[src/rtl/stack_pop_unit.sv]
// stack_pop_unit: multi-cycle POP/RET/RTI read sequencer for the descending
// data stack. Owns the stack pointer and pops 1, 2 or 3 words depending on op.
//
// Ports:
//   clk, reset          clock, synchronous active-high reset
//   start, op           request (sampled in IDLE); 00 POP, 01 RET, 10 RTI
//   sp_dec              push side consumed a word (IDLE only)
//   mem_read_data       read data, valid the cycle after mem_read_en
//   mem_read_en         read strobe
//   mem_addr            read address (SP+1 while reading, else 0)
//   sp                  current stack pointer
//   busy, done, err     stall, completion pulse, underflow flag (with done)
//   reg_data            POP result
//   pc_out, flags_out   RET/RTI results
//   reg_load, pc_load, flags_load  write enables, pulse with a clean done
module stack_pop_unit #(
  parameter int unsigned DATA_WIDTH = 16,
  parameter int unsigned SP_WIDTH   = 32,
  parameter int unsigned PC_WIDTH   = 32,
  parameter int unsigned SP_RESET   = 2047
) (
  input  logic                  clk,
  input  logic                  reset,
  input  logic                  start,
  input  logic [1:0]            op,
  input  logic                  sp_dec,
  input  logic [DATA_WIDTH-1:0] mem_read_data,
  output logic                  mem_read_en,
  output logic [SP_WIDTH-1:0]   mem_addr,
  output logic [SP_WIDTH-1:0]   sp,
  output logic                  busy,
  output logic                  done,
  output logic                  err,
  output logic [DATA_WIDTH-1:0] reg_data,
  output logic [PC_WIDTH-1:0]   pc_out,
  output logic [2:0]            flags_out,
  output logic                  reg_load,
  output logic                  pc_load,
  output logic                  flags_load
);

  localparam logic [1:0] OP_POP = 2'b00;
  localparam logic [1:0] OP_RET = 2'b01;
  localparam logic [1:0] OP_RTI = 2'b10;
  localparam logic [SP_WIDTH-1:0] SP_EMPTY = SP_WIDTH'(SP_RESET);

  typedef enum logic [1:0] {IDLE, RD, CAP, FIN} state_t;

  state_t                state_q, state_n;
  logic [1:0]            op_q, op_n;
  logic [1:0]            cnt_q, cnt_n;
  logic [SP_WIDTH-1:0]   sp_n;
  logic [DATA_WIDTH-1:0] w0_q, w0_n, w1_q, w1_n;
  logic [DATA_WIDTH-1:0] reg_data_n;
  logic [PC_WIDTH-1:0]   pc_n;
  logic [2:0]            flags_n;
  logic                  err_n, done_n;
  logic [1:0]            need_q;

  // Words popped by each op.
  function automatic logic [1:0] words(input logic [1:0] o);
    case (o)
      OP_POP:  words = 2'd1;
      OP_RET:  words = 2'd2;
      default: words = 2'd3;
    endcase
  endfunction

  assign need_q = words(op_q);

  // Next-state, next-SP and result capture.
  always_comb begin
    state_n    = state_q;
    op_n       = op_q;
    cnt_n      = cnt_q;
    sp_n       = sp;
    w0_n       = w0_q;
    w1_n       = w1_q;
    reg_data_n = reg_data;
    pc_n       = pc_out;
    flags_n    = flags_out;
    err_n      = 1'b0;
    case (state_q)
      IDLE: begin
        // sp_dec lands first so the underflow check sees the decremented SP.
        if (sp_dec && (sp != '0)) sp_n = sp - SP_WIDTH'(1);
        if (start && (op != 2'b11)) begin
          op_n  = op;
          cnt_n = 2'd0;
          if (SP_WIDTH'(words(op)) > (SP_EMPTY - sp_n)) begin
            state_n = FIN;
            err_n   = 1'b1;
          end else begin
            state_n = RD;
          end
        end
      end
      RD: begin
        sp_n    = sp + SP_WIDTH'(1);
        state_n = CAP;
      end
      CAP: begin
        cnt_n = cnt_q + 2'd1;
        if (cnt_q == 2'd0) w0_n = mem_read_data;
        if (cnt_q == 2'd1) w1_n = mem_read_data;
        if (cnt_q == need_q - 2'd1) begin
          state_n = FIN;
          cnt_n   = 2'd0;
          // Results update on entry to FIN so they are visible with done.
          case (op_q)
            OP_POP:  reg_data_n = mem_read_data;
            OP_RET:  pc_n = PC_WIDTH'({mem_read_data, w0_q});
            default: begin
              pc_n    = PC_WIDTH'({w1_q, w0_q});
              flags_n = mem_read_data[2:0];
            end
          endcase
        end else begin
          state_n = RD;
        end
      end
      FIN:     state_n = IDLE;
      default: state_n = IDLE;
    endcase
    done_n = (state_n == FIN);
  end

  // State register and registered outputs derived from the next state.
  always_ff @(posedge clk) begin
    if (reset) begin
      state_q     <= IDLE;
      op_q        <= OP_POP;
      cnt_q       <= 2'd0;
      w0_q        <= '0;
      w1_q        <= '0;
      sp          <= SP_EMPTY;
      mem_read_en <= 1'b0;
      mem_addr    <= '0;
      busy        <= 1'b0;
      done        <= 1'b0;
      err         <= 1'b0;
      reg_data    <= '0;
      pc_out      <= '0;
      flags_out   <= 3'd0;
      reg_load    <= 1'b0;
      pc_load     <= 1'b0;
      flags_load  <= 1'b0;
    end else begin
      state_q     <= state_n;
      op_q        <= op_n;
      cnt_q       <= cnt_n;
      w0_q        <= w0_n;
      w1_q        <= w1_n;
      sp          <= sp_n;
      mem_read_en <= (state_n == RD);
      mem_addr    <= (state_n == RD) ? sp_n + SP_WIDTH'(1) : '0;
      busy        <= (state_n != IDLE);
      done        <= done_n;
      err         <= err_n;
      reg_data    <= reg_data_n;
      pc_out      <= pc_n;
      flags_out   <= flags_n;
      reg_load    <= done_n && !err_n && (op_n == OP_POP);
      pc_load     <= done_n && !err_n && ((op_n == OP_RET) || (op_n == OP_RTI));
      flags_load  <= done_n && !err_n && (op_n == OP_RTI);
    end
  end

endmodule

[config.mk]
export PLATFORM = ihp-sg13g2
export DESIGN_NAME = stack_pop_unit
export DESIGN_NICKNAME = d
export VERILOG_FILES = /design/src/rtl/stack_pop_unit.sv
export SDC_FILE = /design/constraint.sdc
export NUM_CORES = 1
export LEC_CHECK = 0
export ABC_CLOCK_PERIOD_IN_PS = 3020
export BUFFER_PORTS_ARGS = -buffer_cell sg13g2_buf_4
export CELL_PAD_IN_SITES_DETAIL_PLACEMENT = 1
export CELL_PAD_IN_SITES_GLOBAL_PLACEMENT = 1
export CORE_MARGIN = 24
export CORE_UTILIZATION = 46
export DETAILED_ROUTE_END_ITERATION = 7
export PLACE_DENSITY_LB_ADDON = 0.1
export REMOVE_ABC_BUFFERS = 1
export SYNTH_ARGS = -nofsm -noshare
export SYNTH_HDL_FRONTEND = slang
export SYNTH_SLANG_ARGS = --single-unit
[constraint.sdc]
create_clock -name clk -period 3.02 [get_ports clk]
set_clock_uncertainty 0.1 [all_clocks]
set_input_delay 0.302 -clock clk [delete_from_list [all_inputs] [get_ports clk]]
set_output_delay 0.302 -clock clk [all_outputs]
set_load 0.02 [all_outputs]
[ihp-sg13g2_excerpts/config.mk]
# Excerpt of ihp-sg13g2/config.mk
# The design's config.mk overrides what is set with ?=.
export DONT_USE_CELLS += \
sg13g2_lgcp_1 \
sg13g2_sighold \
sg13g2_slgcp_1 \
sg13g2_dfrbp_2
export MIN_ROUTING_LAYER    ?= Metal2
export MAX_ROUTING_LAYER    ?= Metal5
[ihp-sg13g2_excerpts/tech.lef]
# Excerpt of ihp-sg13g2/lef/sg13g2_tech.lef
LAYER Metal1
  TYPE ROUTING ;
  DIRECTION HORIZONTAL ;
  PITCH 0.42 ;
  WIDTH 0.16 ;
END Metal1
LAYER Metal2
  TYPE ROUTING ;
  DIRECTION VERTICAL ;
  PITCH 0.48 ;
  WIDTH 0.20 ;
END Metal2
LAYER Metal3
  TYPE ROUTING ;
  DIRECTION HORIZONTAL ;
  PITCH 0.42 ;
  WIDTH 0.20 ;
END Metal3
LAYER Metal4
  TYPE ROUTING ;
  DIRECTION VERTICAL ;
  PITCH 0.48 ;
  WIDTH 0.20 ;
END Metal4
LAYER Metal5
  TYPE ROUTING ;
  DIRECTION HORIZONTAL ;
  PITCH 0.42 ;
  WIDTH 0.20 ;
END Metal5
# Excerpt of ihp-sg13g2/lef/sg13g2_stdcell.lef
SITE CoreSite
  CLASS CORE ;
  SIZE 0.48 BY 3.78 ;
END CoreSite
[ihp-sg13g2_excerpts/setRC.tcl]
# Excerpt of ihp-sg13g2/setRC.tcl
# Resistance in kohm and capacitance in pF, per um of wire. Final timing uses extracted values instead.
set_layer_rc -layer Metal2 -resistance 2.53519E-03 -capacitance 1.69121E-04
set_layer_rc -layer Metal3 -resistance 1.54329E-03 -capacitance 1.82832E-04
set_layer_rc -layer Metal4 -resistance 6.31424E-04 -capacitance 1.66454E-04
set_layer_rc -layer Metal5 -resistance 6.84051E-04 -capacitance 8.57431E-05
set_wire_rc -signal -resistance 2.07259E-03 -capacitance 1.73072E-04
set_wire_rc -clock -resistance 2.48603E-03 -capacitance 1.44812E-04
[ihp-sg13g2_excerpts/cells.lib]
/* Excerpt of the cell library that the flow read, with its values unchanged. Cells: for some kinds
   of gate, the type with the most instances after synthesis of the first run. Some cells of the
   worst setup path after layout of the first run are included. Some of that path's arcs have their
   delay table, with only the index points near the path's slews and loads. Where several tables fit
   an arc's edges, the slowest sets its delay; tables that set no delay on this path are left out.
   The other tables are samples, cut to their first index points. Other cells, attributes and tables
   are omitted. */
/* ihp-sg13g2/lib/sg13g2_stdcell_typ_1p20V_25C.lib */
library (sg13g2_stdcell_typ_1p20V_25C) {
  delay_model : table_lookup;
  capacitive_load_unit (1,pf);
  leakage_power_unit : "1pW";
  time_unit : "1ns";
  voltage_unit : "1V";
  input_threshold_pct_fall : 50;
  input_threshold_pct_rise : 50;
  nom_temperature : 25;
  nom_voltage : 1.2;
  output_threshold_pct_fall : 50;
  output_threshold_pct_rise : 50;
  slew_lower_threshold_pct_fall : 20;
  slew_lower_threshold_pct_rise : 20;
  slew_upper_threshold_pct_fall : 80;
  slew_upper_threshold_pct_rise : 80;
  operating_conditions (sg13g2_stdcell_typ_1p20V_25C) {
    process : 1;
    temperature : 25;
    voltage : 1.2;
  }
  lu_table_template (TIMING_DELAY_7x7ds1) {
    variable_1 : input_net_transition;
    variable_2 : total_output_net_capacitance;
  }
  power_lut_template (passive_POWER_7x1ds1) {
    variable_1 : input_transition_time;
  }
  cell (sg13g2_a21oi_1) {
    area : 9.072;
    cell_leakage_power : 114.477;
    pin (Y) {
      direction : "output";
      function : "!((A1*A2)+B1)";
    }
    pin (A1) {
      direction : "input";
      capacitance : 0.00301392;
    }
    pin (A2) {
      direction : "input";
      capacitance : 0.00304949;
    }
    pin (B1) {
      direction : "input";
      capacitance : 0.00287829;
    }
  }
  cell (sg13g2_a22oi_1) {
    area : 10.8486;
    pin (Y) {
      direction : "output";
      function : "!((A1*A2)+(B1*B2))";
      timing () {
        related_pin : "B1";
        timing_sense : negative_unate;
        timing_type : combinational;
        when : "(A1 * !A2)";
        cell_fall (TIMING_DELAY_7x7ds1) {
          index_1 ("0.174, 0.3294");
          index_2 ("0.001, 0.0234");
          values ( \
            "0.0807496, 0.201356", \
            "0.101953, 0.253105" \
          );
        }
      }
    }
    pin (A1) {
      direction : "input";
      capacitance : 0.00310361;
    }
    pin (A2) {
      direction : "input";
      capacitance : 0.00309569;
    }
    pin (B1) {
      direction : "input";
      capacitance : 0.00303787;
    }
    pin (B2) {
      direction : "input";
      capacitance : 0.00301539;
    }
  }
  cell (sg13g2_buf_1) {
    area : 7.2576;
    cell_leakage_power : 110.317;
    pin (X) {
      direction : "output";
      function : "A";
      timing () {
        related_pin : "A";
        timing_sense : positive_unate;
        timing_type : combinational;
        cell_rise (TIMING_DELAY_7x7ds1) {
          index_1 ("0.0186, 0.0966");
          index_2 ("0.0234, 0.039, 0.0648");
          values ( \
            "0.115315, 0.158891, 0.230819", \
            "0.149228, 0.192875, 0.26469" \
          );
        }
      }
    }
    pin (A) {
      direction : "input";
      capacitance : 0.00226339;
    }
  }
  cell (sg13g2_dfrbpq_1) {
    area : 48.9888;
    cell_leakage_power : 510.516;
    pin (Q) {
      direction : "output";
      function : "IQ";
    }
    pin (CLK) {
      direction : "input";
      capacitance : 0.00276968;
      internal_power () {
        rise_power (passive_POWER_7x1ds1) {
          index_1 ("0.0186, 0.0966, 0.174");
          values ( \
            "0.0110468, 0.0106605, 0.0106869" \
          );
        }
      }
    }
    pin (D) {
      direction : "input";
      capacitance : 0.00141962;
    }
    pin (RESET_B) {
      direction : "input";
      capacitance : 0.00508666;
    }
    ff (IQ,IQN) {
      clear : "RESET_B'";
      clocked_on : "CLK";
      next_state : "D";
    }
  }
  cell (sg13g2_nand2_1) {
    area : 7.2576;
    cell_leakage_power : 81.2456;
    pin (Y) {
      direction : "output";
      function : "!(A*B)";
    }
    pin (A) {
      direction : "input";
      capacitance : 0.00288593;
    }
    pin (B) {
      direction : "input";
      capacitance : 0.00297812;
    }
  }
  cell (sg13g2_nand4_1) {
    area : 10.8864;
    pin (Y) {
      direction : "output";
      function : "!(A*B*C*D)";
      timing () {
        related_pin : "C";
        timing_sense : negative_unate;
        timing_type : combinational;
        cell_fall (TIMING_DELAY_7x7ds1) {
          index_1 ("0.0966, 0.174");
          index_2 ("0.001, 0.0234, 0.039");
          values ( \
            "0.10484, 0.287102, 0.410026", \
            "0.122763, 0.31317, 0.436788" \
          );
        }
      }
    }
    pin (A) {
      direction : "input";
      capacitance : 0.00287103;
    }
    pin (B) {
      direction : "input";
      capacitance : 0.00301034;
    }
    pin (C) {
      direction : "input";
      capacitance : 0.00302907;
    }
    pin (D) {
      direction : "input";
      capacitance : 0.00299934;
    }
  }
  cell (sg13g2_nor2_1) {
    area : 7.2576;
    cell_leakage_power : 82.9235;
    pin (Y) {
      direction : "output";
      function : "!(A+B)";
    }
    pin (A) {
      direction : "input";
      capacitance : 0.00304068;
    }
    pin (B) {
      direction : "input";
      capacitance : 0.00291906;
    }
  }
  cell (sg13g2_nor3_2) {
    area : 16.3296;
    pin (Y) {
      direction : "output";
      function : "!(A+B+C)";
      timing () {
        related_pin : "A";
        timing_sense : negative_unate;
        timing_type : combinational;
        cell_rise (TIMING_DELAY_7x7ds1) {
          index_1 ("0.0186, 0.0966, 0.174");
          index_2 ("0.001, 0.0468");
          values ( \
            "0.0698204, 0.274513", \
            "0.0948904, 0.301871", \
            "0.109775, 0.323608" \
          );
        }
      }
    }
    pin (A) {
      direction : "input";
      capacitance : 0.00575969;
    }
    pin (B) {
      direction : "input";
      capacitance : 0.0057518;
    }
    pin (C) {
      direction : "input";
      capacitance : 0.00557185;
    }
  }
  cell (sg13g2_or3_1) {
    area : 12.7008;
    pin (X) {
      direction : "output";
      function : "(A+B+C)";
      timing () {
        related_pin : "C";
        timing_sense : positive_unate;
        timing_type : combinational;
        cell_fall (TIMING_DELAY_7x7ds1) {
          index_1 ("0.0966, 0.174, 0.3294");
          index_2 ("0.039, 0.0648");
          values ( \
            "0.254781, 0.314059", \
            "0.27962, 0.339115", \
            "0.316905, 0.37684" \
          );
        }
      }
    }
    pin (A) {
      direction : "input";
      capacitance : 0.00259423;
    }
    pin (B) {
      direction : "input";
      capacitance : 0.00252763;
    }
    pin (C) {
      direction : "input";
      capacitance : 0.00240308;
    }
  }
  cell (sg13g2_xnor2_1) {
    area : 14.5152;
    pin (Y) {
      direction : "output";
      function : "!(A^B)";
      timing () {
        related_pin : "B";
        timing_sense : non_unate;
        timing_type : combinational;
        cell_rise (TIMING_DELAY_7x7ds1) {
          index_1 ("0.0966, 0.174");
          index_2 ("0.001, 0.0234, 0.039");
          values ( \
            "0.0754391, 0.216223, 0.306536", \
            "0.0931871, 0.250497, 0.341779" \
          );
        }
      }
    }
    pin (A) {
      direction : "input";
      capacitance : 0.00562179;
    }
    pin (B) {
      direction : "input";
      capacitance : 0.00508831;
    }
  }
}
# The excerpt's cells in the synthesized netlist of the first run
[synth_cell_usage]
columns = ["lib_cell", "n", "total_area_um2"]
rows = [
  ["nand2_1", 173, 1255.6],
  ["dfrbpq_1", 160, 7838.2],
  ["nor2_1", 122, 885.4],
  ["a21oi_1", 105, 952.6],
  ["buf_1", 64, 464.5],
  ["xnor2_1", 30, 435.5],
  ["nand4_1", 20, 217.7],
  ["a22oi_1", 14, 151.9],
  ["nor3_2", 8, 130.6],
  ["or3_1", 3, 38.1],
  ["types not in the excerpt (25)", 368, 4075.1],
  ["total", 1067, 16445.2],
]

# Worst setup path after layout of the first run, arc by arc
# Loads are pin plus wire capacitance. Wire resistance can move a delay away from a plain table lookup.
[layout_path_start]
path_type = "register -> register"
launch_clk_at_ns = 0.3693
[layout_path_arcs]
columns = ["lib_cell", "pins", "edge_in_out", "wire_delay_in_ns", "input_transition_ns", "fanout", "output_load_pF", "arc_delay_ns"]
rows = [
  ["dfrbpq_1", "CLK -> Q", "rise -> rise", 0.0000, 0.0270, 4, 0.0163, 0.2050],
  ["buf_1", "A -> X", "rise -> rise", 0.0002, 0.0744, 6, 0.0308, 0.1602],
  ["nand2b_1", "B -> Y", "rise -> fall", 0.0002, 0.1315, 7, 0.0435, 0.2661],
  ["or4_1", "B -> X", "fall -> fall", 0.0010, 0.2570, 4, 0.0234, 0.3330],
  ["nor2_1", "A -> Y", "fall -> rise", 0.0004, 0.1057, 4, 0.0258, 0.2211],
  ["a22oi_1", "B1 -> Y", "rise -> fall", 0.0003, 0.2489, 1, 0.0076, 0.1307],
  ["xnor2_1", "B -> Y", "fall -> rise", 0.0001, 0.1045, 3, 0.0159, 0.1720],
  ["nand4_1", "C -> Y", "rise -> fall", 0.0002, 0.1666, 2, 0.0124, 0.2179],
  ["or3_1", "C -> X", "fall -> fall", 0.0001, 0.1896, 7, 0.0464, 0.2994],
  ["nor3_2", "A -> Y", "fall -> rise", 0.0017, 0.1602, 4, 0.0216, 0.2027],
  ["mux2_1", "S -> X", "rise -> fall", 0.0003, 0.1754, 1, 0.0063, 0.2091],
  ["a21oi_1", "A1 -> Y", "fall -> rise", 0.0000, 0.0436, 1, 0.0033, 0.0691],
]
[layout_path_end]
arrival_ns = 2.8600
required_time_ns = 3.1635
path_slack_ns = 0.3034

==> run_results.csv, run 1 <==
group,metric,value,unit
synth,yosysTopAreaCell,"dfrbpq_1",
critical_path,required,3.16,ns
critical_path,critPathCapture,"mem_addr[30]$_SDFF_PP0_",
drt,wl_per_cell,28.82,um
sta,fin_hold_ws,0.1904,ns
finish,antennaDiodeCount,0,
critical_path,ff2ff_path_depth,11,
placed_design,placement.io_buffers,143,
sta,min_period_over_period,0.8995,
critical_path,critPathCaptureType,"flip-flop",
pwr,p_seq_frac,0.490,
synth,synthTopCellsByArea,"dfrbpq_1, nand2_1, a21oi_1, nor2_1, buf_1",
drt,vias,8367,
critical_path,worstSetupStartpointType,"flip-flop",
critical_path,reg2reg_from,"state_q[0]$_SDFF_PP0_",
clocking,numCtsBuffers,49,
clocking,clk_path_buf_depth,3,
clocking,h-tree-depth,5,
synth,ys_types,35,
synth,synthesis.area,16450,um^2
clocking,clock-root-buffer,"buf_8",
job,maxCapViolCount,0,
drt,drt_iter0_drc,447,
finish,multi_input_area,7591,um^2
synth,yosysSeqAreaShare,0.4766,
sta,final_hold_viol_count,0,
critical_path,arrival,2.86,ns
sta,setup_viol,0,
pwr,intPower,5.005,mW
drt,wirelength,41450,um
floorplanning,die_area,56210,um^2
placed_design,dp_hpwl,32190,um
pwr,power_density,299.6,nW/um^2
floorplanning,io_pins,144,
pwr,switching_power,1.382,mW
critical_path,critPathKind,"reg -> reg",
finish,drive_above_1_share,0.1481,
pwr,combPwrFrac,0.152,
clocking,cts_sinks,160,
finish,num-nets-final,1462,
finish,syn2layout_area_growth,29.64,%
finish,regArea,7838,um^2
grt,grt-ovfl-total,0,
pwr,power_frac_clock,0.358,
clocking,cts_tree,"built",
floorplanning,rows,49,
sta,fin_setup_tns,0,ns
floorplanning,die_x,237.1,um
sta,period_minus_slack,2.717,ns
floorplanning,tap_cells,0,
synth,ys_seq_elements,160,
floorplanning,chipHeight,237.1,um
critical_path,reg2reg_slack,0.30,ns
drt,ant_nets,0,
synth,synth_ff_type,"dfrbpq_1",
drt,routed_via_density,5.818,
critical_path,reg2reg_to,"mem_addr[30]$_SDFF_PP0_",
floorplanning,core_area,34940,um^2
grt,gr-usage-all-layers,0.09842,
grt,grt_max_degree,17,
synth,yosys_warnings,1,
finish,n_fill_cell,2341,
sta,rsz0062_at_grt,"no",
grt,grt_first_pass_wirelength,63890,um
sta,tightestPinTransition,0.4319,ns
sta,fmaxAchievable,0.3681,GHz
synth,synth_area_per_cell,15.41,um^2
critical_path,cp_max_fo,7,
sta,slew_headroom,0.8278,
sta,drv_fanout,1,
pwr,netSwitchingFraction,0.2163,
placed_design,place.gp.congestion,0.5040,
outcome,violations,"max-fanout violations",
synth,synth_top_area_frac,0.4766,
drt,drt_pre_antenna_iters,5,
sta,slew_viol_final,0,
synth,synthCells,1067,
clocking,worstSkewPairLatency,0.37,ns
grt,antenna_found_initial,0,
drt,drc,0,
hold_path,hp-class,"in -> reg",
grt,grt_pass1_vias,8974,
pwr,ir_drop,0.004949,V
outcome,status,"complete, but fails checks",
clocking,clkTransAtPathRegs,0.03,ns
critical_path,cp-startpoint,"state_q[0]$_SDFF_PP0_",
floorplanning,start_util,0.4707,
pwr,leakage,843.8,nW
placed cells by master (no fill, tap or decap), types with 31 or more instances in the layout:
cell      netlist  routed
tiehi           1     160
o21ai_1        38      38
nor2_1        122     122
buf_4          12     143
nor3_1         46      46
nand2_1       173     172
nand3_1        31      31
buf_8           3      33
dfrbpq_1      160     160
buf_1          64     100
a21oi_1       105     105
cell usage after synthesis, types with 9 or more instances:
cell and instances:
a21oi_1 105, a221oi_1 14, a22oi_1 14, and2_1 24
and4_1 11, buf_1 64, buf_2 19, buf_4 12
dfrbpq_1 160, inv_1 24, mux2_1 25, nand2_1 173
nand2b_1 15, nand3_1 31, nand4_1 20, nor2_1 122
nor2b_1 24, nor3_1 46, nor4_1 12, nor4_2 9
o21ai_1 38, or2_1 12, xnor2_1 30, xor2_1 18
logic make-up (layout without fill, tap and decap cells):
family	count (synthesis)	after routing	share of synthesized area
other	1	160	0.0004413
buffers and inverters	122	334	0.06156
DFF	160	160	0.4766
AOI/OAI and AO/OA	177	177	0.1051
muxes	25	25	0.02758
xor gates and xnor gates	48	48	0.04237
and+or+nand+nor	534	534	0.2863
through the flow:
| stage | cell area, um^2 | util | cells | power [mW] | setup WS (ns) |
|---|---|---|---|---|---|
| after floorplan | 16720 | - | 1128 | 3.671 | 0.3480 |
| after global placement | 19480 | 0.5576 | 1366 | 4.086 | 0.2305 |
| after detailed placement | 19480 | 0.5576 | 1366 | 4.107 | 0.1755 |
| after CTS | 21220 | 0.6072 | 1429 | 6.411 | 0.1622 |
| after global routing | 21320 | 0.6102 | 1438 | 6.618 | 0.02825 |
| final | 21320 | 0.6102 | 1438 | 6.388 | 0.3034 |
power groups by stage:
stage                     clock network (mW)  registers, mW  logic (mW)
after floorplan                            0           3.22       0.454
after global placement                     0           3.15       0.934
after detailed placement                   0           3.16       0.951
after CTS                               2.31           3.13       0.973
after global routing                    2.40           3.14        1.07
final                                   2.29           3.13       0.968
critical path, stage by stage (launching register included):
cell and delay [ns]:
dfrbpq_1 0.21, buf_1 0.16, nand2b_1 0.27, or4_1 0.33
nor2_1 0.22, a22oi_1 0.13, xnor2_1 0.17, nand4_1 0.22
or3_1 0.30, nor3_2 0.20, mux2_1 0.21, a21oi_1 0.07
layer usage:
layer | wire length, um | part of all wire | global-route usage
Metal5 | 32 | 0.00077 | 0
Metal4 | 856 | 0.021 | 0
Metal3 | 18810 | 0.45 | 0.1614
Metal2 | 21750 | 0.52 | 0.2404
area by class of cell:
cell class                 instances  area share
clock buffer                      49     0.07055
inverter                          24    0.006127
multi-input combinational        784      0.3561
sequential                       160      0.3676
tie                              160     0.05446
timing repair buffer             261      0.1452
state kept, by name, summed over array words and instances (netlist names):
name	cells
flags_out	3
w1_q	16
sp	32
op_q	2
mem_addr	32
pc_out	32
state_q	2
w0_q	16
reg_data	16
mem_read_en	1
done	1
cnt_q	2
err	1
busy	1
reg_load	1
pc_load	1
flags_load	1
repair_timing:
item / CTS / global route
resized for setup: 0 / 1
setup buffers: 0 / 5
endpoints found under the setup margin: 0 / 31
hold endpoints to repair: 24 / 5
hold buffers: 14 / 4
how the worst min path moves through the flow:
stage	from	end	slack (ns)	depth (start not counted)
final	op[1]	op_q[0]$_SDFF_PP0_	0.19	4
after global routing	op[1]	op_q[0]$_SDFF_PP0_	0.20	4
after detailed placement	w0_q[8]$_SDFFE_PP0P_	pc_out[8]$_SDFFE_PP0P_	0.19	2
after floorplan	w0_q[0]$_SDFFE_PP0P_	pc_out[0]$_SDFFE_PP0P_	0.17	2
after global placement	w0_q[0]$_SDFFE_PP0P_	pc_out[0]$_SDFFE_PP0P_	0.18	2
after CTS	mem_read_data[15]	w1_q[15]$_SDFFE_PP0P_	0.0003	3
No activity file was read; power rests on OpenSTA's default activity.
==> inputs of run 2 (changes only) <==
- ABC_CLOCK_PERIOD_IN_PS: 3020 -> 3500
- CORE_UTILIZATION: 46 -> 49
- REMOVE_ABC_BUFFERS: 1 -> not set
- clock period: 3.02 -> 3.5 ns (I/O delays scaled with it)
==> run 2 against run 1 <==
Compared with the run above: the run still ends with max-fanout violations unresolved; core utilization grew 3.3 points; critical path depth grew 2; first-iteration DRC count increased by 8.3%; final area fell by 2.0%; clock power fell by 14%; flip-flop and latch count stayed put; setup slack better by 0.31 ns; largest cell class unchanged.
==> run_results.csv, run 2 (synthesis results as in run 1) <==
group,metric,value,unit
outcome,status,"complete, but fails checks",
outcome,violations,"max-fanout violations",
pwr,switching_power,1.196,mW
sta,fin_hold_ws,0.04937,ns
drt,drt_iter0_drc,484,
hold_path,hp-class,"in -> reg",
clocking,clock-root-buffer,"buf_8",
clocking,cts_sinks,160,
grt,gr-usage-all-layers,0.1026,
sta,fmaxAchievable,0.3465,GHz
sta,drv_fanout,1,
grt,grt_max_degree,17,
sta,fin_setup_tns,0,ns
finish,top_regs,"mem_addr x32, pc_out x32, sp x32",
critical_path,worstSetupStartpointType,"flip-flop",
drt,vias,8465,
drt,wl_per_cell,29.58,um
drt,drc,0,
placed_design,placement.io_buffers,143,
clocking,postCtsSetupBuffers,0,
pwr,netSwitchingFraction,0.2174,
drt,drt_pre_antenna_iters,6,
sta,min_period_over_period,0.8247,
floorplanning,die_area,53450,um^2
job,maxCapViolCount,0,
critical_path,required,3.65,ns
clocking,cts_tree,"built",
critical_path,critPathKind,"reg -> reg",
critical_path,cpMostUsedCell,"buf_1",
sta,period_minus_slack,2.886,ns
sta,setup_viol,0,
clocking,numCtsBuffers,49,
pwr,intPower,4.302,mW
pwr,p_seq_frac,0.490,
floorplanning,io_pins,144,
clocking,post_cts_resized,0,
floorplanning,die_x,231.2,um
drt,wirelength,41500,um
critical_path,max_stage_delay,0.29,ns
critical_path,critPathCaptureType,"flip-flop",
drt,ant_nets,0,
critical_path,cp_max_fo,8,
clocking,worstSkewPairLatency,0.37,ns
finish,final_cell_mix,"nand2_1, dfrbpq_1, tiehi",
finish,syn2layout_area_growth,27.09,%
pwr,power_density,263.1,nW/um^2
finish,regArea,7838,um^2
pwr,ir_drop,0.005323,V
placed_design,dp_hpwl,32620,um
finish,final_area,20900,um^2
placed_design,place.gp.congestion,0.5185,
clocking,h-tree-depth,5,
finish,multi_input_area,7588,um^2
sta,slew_viol_final,0,
critical_path,crit_chain,"buf_1, or3_1, nor4_2, nand2_1, o21ai_1, mux2_1, nor2_1, and4_1, nand4_1, nand2_2, buf_1, buf_1, nor2_1",
critical_path,arrival,3.03,ns
grt,antenna_found_initial,0,
grt,grt_pass1_vias,8720,
floorplanning,rows,47,
clocking,clkTransAtPathRegs,0.03,ns
sta,tightestPinTransition,0.4501,ns
pwr,power_frac_clock,0.358,
drt,routed_via_density,6.033,
sta,final_hold_viol_count,0,
floorplanning,chipHeight,231.2,um
clocking,clk_path_buf_depth,3,
placed_design,placed_cell_area,19400,um^2
finish,layout_commonest_cell,"nand2_1",
finish,drive_above_1_share,0.1511,
pwr,combPwrFrac,0.152,
floorplanning,start_util,0.5062,
floorplanning,tap_cells,0,
critical_path,cpMaxStageDelayCell,"nor4_2",
sta,rsz0062_at_grt,"no",
finish,n_fill_cell,2147,
sta,slew_headroom,0.8205,
floorplanning,core_area,32490,um^2
finish,antennaDiodeCount,0,
clocking,ctsHoldBuffers,0,
grt,grt-ovfl-total,0,
grt,grt_first_pass_wirelength,64240,um
finish,num-nets-final,1427,
pwr,leakage,712.8,nW
## run 2: changes by cell type in the layout (fill, tap and decap cells not counted), sizes merged
cell,change
dlygate4sd3,-18
buf,-17
## run 2: path summary, 6_finish.rpt
kind,slack [ns],depth (start not counted),to,startpoint
hold reg to reg,0.20,2,pc_out[1]$_SDFFE_PP0P_,w0_q[1]$_SDFFE_PP0P_
setup reg to reg,0.61,13,mem_addr[13]$_SDFF_PP0_,sp[6]$_SDFF_PP1_
setup / recovery,0.61,13,mem_addr[13]$_SDFF_PP0_,sp[6]$_SDFF_PP1_
hold / removal,0.05,2,pc_out[0]$_SDFFE_PP0P_,reset
## run 2: metal layers
metal   global-route usage  routed length (um)  vias up
Metal5                   0                  20        -
Metal4            0.003385                2027        3
Metal3              0.1380               16130      268
Metal2              0.2858               23330     3939
Metal1                   -                   -     4255
## run 2: power groups by stage
stage          clock network, mW  logic (mW)  registers (mW)
2_1_floorplan                  0       0.495            2.74
6_report                    1.97       0.836            2.70
3_5_place_dp                   0       0.833            2.72
5_1_grt                     2.07       0.926            2.71
3_3_place_gp                   0       0.814            2.71
4_1_cts                     1.99       0.841            2.70
## run 2: cell type report
type	count	share of cell area
sequential	160	0.3750
multi-input combinational	784	0.3631
timing repair buffer	226	0.1281
clock buffer	49	0.07197
tie	160	0.05556
inverter	24	0.006251
## run 2: per-stage QoR
stage / cells / utilization / power [mW] / setup slack (ns)
finish: 1403 / 0.6433 / 5.499 / 0.6137
global route: 1403 / 0.6433 / 5.706 / 0.4114
CTS: 1403 / 0.6433 / 5.525 / 0.6391
floorplan: 1226 / - / 3.237 / 1.170
detailed placement: 1354 / 0.5970 / 3.549 / 0.6768
global placement: 1354 / 0.5970 / 3.526 / 0.7867
## run 2: worst max-delay path: cells and delay by family, from the launching register on
kind	cells	cell delay (ns)
compound gates	1	0.23
simple gates	8	1.52
mux	1	0.21
flops	1	0.20
buf+inv	3	0.50
==> inputs of run 3 (changes only) <==
- ABC_AREA: not set -> 1
- ABC_CLOCK_PERIOD_IN_PS: 3500 -> 2800
- CORE_UTILIZATION: 49 -> 45
- clock period: 3.5 -> 2.8 ns (I/O delays scaled with it)
==> run 3 against run 2 <==
Compared with the run above: the flow finishes with violations (max-fanout violations, negative setup slack); area after synthesis shrank 4.7%; final area is 14% higher; final cell count increased by 28%; wire length increased by 47%; clock-buffer cell count unchanged; critical path type unchanged; largest power group unchanged; highest routed layer unchanged.
==> run_results.csv, run 3 <==
group,metric,value,unit
hold_path,hold_depth,3,
critical_path,reg2reg_to,"mem_addr[31]$_SDFF_PP0_",
finish,regArea,7867,um^2
pwr,power_density,317.0,nW/um^2
synth,yosysSeqAreaShare,0.5001,
pwr,p_total,7.550,mW
drt,drt-metal2-wl,32650,um
synth,synthTopCellsByArea,"dfrbpq_1, a21oi_1, o21ai_1, nand2_1, nor2_1",
synth,synth_area_per_cell,14.54,um^2
synth,synth_ff_type,"dfrbpq_1",
drt,wirelength,60840,um
hold_path,min_to,"flags_out[0]$_SDFFE_PP0P_",
floorplanning,die_x,234.6,um
synth,yosys_warnings,1,
drt,wl_per_cell,33.80,um
placed_design,dp_hpwl,32140,um
finish,top_regs,"mem_addr x32, pc_out x32, sp x32",
grt,grt_first_pass_wirelength,77740,um
critical_path,worstSetupStartpointType,"flip-flop",
critical_path,critPathKind,"reg -> reg",
sta,fin_ws,-0.7646,ns
critical_path,cpMaxStageDelayCell,"nand4_1",
finish,final_cell_mix,"buf_1, tiehi, buf_4",
finish,final_area,23820,um^2
critical_path,critPathCaptureType,"flip-flop",
floorplanning,start_util,0.4638,
clocking,numCtsBuffers,49,
floorplanning,chipHeight,234.6,um
drt,dr_wl_metal4,4447,um
sta,rsz0062_at_grt,"yes",
drt,drt_iter0_drc,966,
hold_path,hp-class,"in -> reg",
critical_path,reg2reg_from,"sp[2]$_SDFF_PP1_",
pwr,ir_drop,0.008677,V
finish,num-nets-final,1824,
synth,ys_types,32,
synth,ys_seq_elements,160,
critical_path,cp-startpoint,"sp[2]$_SDFF_PP1_",
critical_path,required,2.94,ns
grt,antenna_found_initial,0,
sta,setup_viol,40,
critical_path,max_stage_delay,0.26,ns
floorplanning,io_pins,144,
job,maxCapViolCount,0,
sta,final_hold_viol_count,0,
critical_path,ff2ff_path_depth,28,
placed_design,place.gp.congestion,0.5076,
critical_path,cp_max_fo,4,
clocking,cts_tree,"built",
outcome,violations,"max-fanout violations, negative setup slack",
synth,synthCells,1078,
clocking,clk_path_buf_depth,3,
clocking,clock-root-buffer,"buf_8",
floorplanning,rows,48,
finish,multi_input_area,6918,um^2
critical_path,arrival,3.70,ns
sta,slew_viol_final,0,
finish,antennaDiodeCount,0,
placed_design,placed_cell_area,20150,um^2
pwr,leakage,574.0,nW
outcome,status,"complete, but fails checks",
grt,gr-usage-all-layers,0.1230,
floorplanning,die_area,55050,um^2
clocking,h-tree-depth,5,
synth,synth_top_area_frac,0.5001,
finish,layout_commonest_cell,"buf_1",
drt,ant_nets,0,
drt,routed_via_density,6.054,
grt,grt_pass1_vias,10460,
sta,period_minus_slack,3.565,ns
sta,min_period_over_period,1.273,
clocking,clkTransAtPathRegs,0.03,ns
grt,grt_max_degree,17,
synth,synthTopCellsByCount,"dfrbpq_1, a21oi_1, inv_1, nand2_1, o21ai_1",
finish,drive_above_1_share,0.2333,
sta,drv_fanout,1,
critical_path,cpMostUsedCell,"nand2_2",
drt,vias,10900,
floorplanning,tap_cells,0,
drt,metal3_length,23710,um
floorplanning,core_area,33790,um^2
synth,synth.most_common_cell,"dfrbpq_1",
grt,grt-ovfl-total,0,
critical_path,reg2reg_slack,-0.76,ns
sta,tightestPinTransition,0.3138,ns
placed_design,placement.io_buffers,143,
sta,slew_headroom,0.8749,
hold_path,min_from,"mem_read_data[0]",
drt,drt_pre_antenna_iters,5,
clocking,cts_sinks,160,
synth,synthesis.area,15670,um^2
sta,fin_setup_tns,-17.35,ns
sta,fmaxAchievable,0.2805,GHz
finish,n_fill_cell,2305,
finish,syn2layout_area_growth,51.97,%
clocking,worstSkewPairLatency,0.38,ns
drt,dr.max_layer_used,"Metal5",
drt,drc,0,
synth,yosysTopAreaCell,"dfrbpq_1",
-- run 3: cell count changes in the layout (fill, tap and decap cells not counted), sizes merged, moves of 14 or more --
cell	before	now
a21oi	105	136
a221oi	14	0
and2	24	10
buf	275	618
inv	24	147
mux2	25	1
nand2	174	131
o21ai	38	113
xor2	18	2
-- run 3: kinds of logic after synthesis --
group / share of synthesized area
xor+xnor: 0.01852
mux: 0.001158
other cells: 0.0004631
flops: 0.5001
buf+inv: 0.09296
simple gates: 0.2348
compound gates: 0.1520
-- run 3: metrics by stage --
stage | cells | worst slack [ns] | utilization | hold slack (ns)
after floorplan | 1237 | 0.01985 | - | 0.1666
after global placement | 1565 | -0.1826 | 0.5963 | 0.1755
after detailed placement | 1565 | -0.2609 | 0.5963 | 0.1788
after CTS | 1765 | -0.1481 | 0.6835 | 0.002920
after global routing | 1800 | -0.9233 | 0.7048 | 0.01838
final | 1800 | -0.7646 | 0.7048 | 0.02644
-- run 3: layer usage --
metal / up-vias / GRT usage
Metal5: - / 0
Metal1: 4934 / -
Metal2: 5386 / 0.3231
Metal3: 571 / 0.1801
Metal4: 7 / 0.004927
-- run 3: what timing repair did --
| action | in CTS | in global routing |
|---|---|---|
| setup buffers | 192 | 81 |
| pin swaps | 30 | 57 |
| hold buffers | 3 | 0 |
| setup endpoints to repair | 38 | 46 |
| endpoints found under the hold margin | 5 | 0 |
| resized for setup | 80 | 96 |
-- run 3: worst max-delay path by stage --
| stage | depth (start not counted) | to |
|---|---|---|
| final | 28 | mem_addr[31]$_SDFF_PP0_ |
| after global routing | 28 | mem_addr[31]$_SDFF_PP0_ |
| after CTS | 26 | mem_addr[27]$_SDFF_PP0_ |
| after detailed placement | 24 | mem_addr[27]$_SDFF_PP0_ |
| after global placement | 24 | mem_addr[30]$_SDFF_PP0_ |
| after floorplan | 24 | mem_addr[31]$_SDFF_PP0_ |
-- run 3: worst max-delay path, delay by kind of cell (launching register included) --
family                 cells  cell delay, ns
AND/OR/NAND/NOR           22            2.45
AO/OA/AOI/OAI              1            0.10
flip-flops                 1            0.20
buffers and inverters      5            0.59
-- run 3: layout make-up --
cell class / instances / share of cell area
clock buffers: 49 / 0.06315
inverters: 147 / 0.03611
multi-input cells: 712 / 0.2905
flip-flops and latches: 160 / 0.3303
tie cells: 160 / 0.04875
repair buffers: 572 / 0.2312
-- run 3: power breakdown --
group | internal (mW) | switching, mW
logic | 0.642 | 1.00
registers | 3.27 | 0.0563
clock network | 1.70 | 0.885
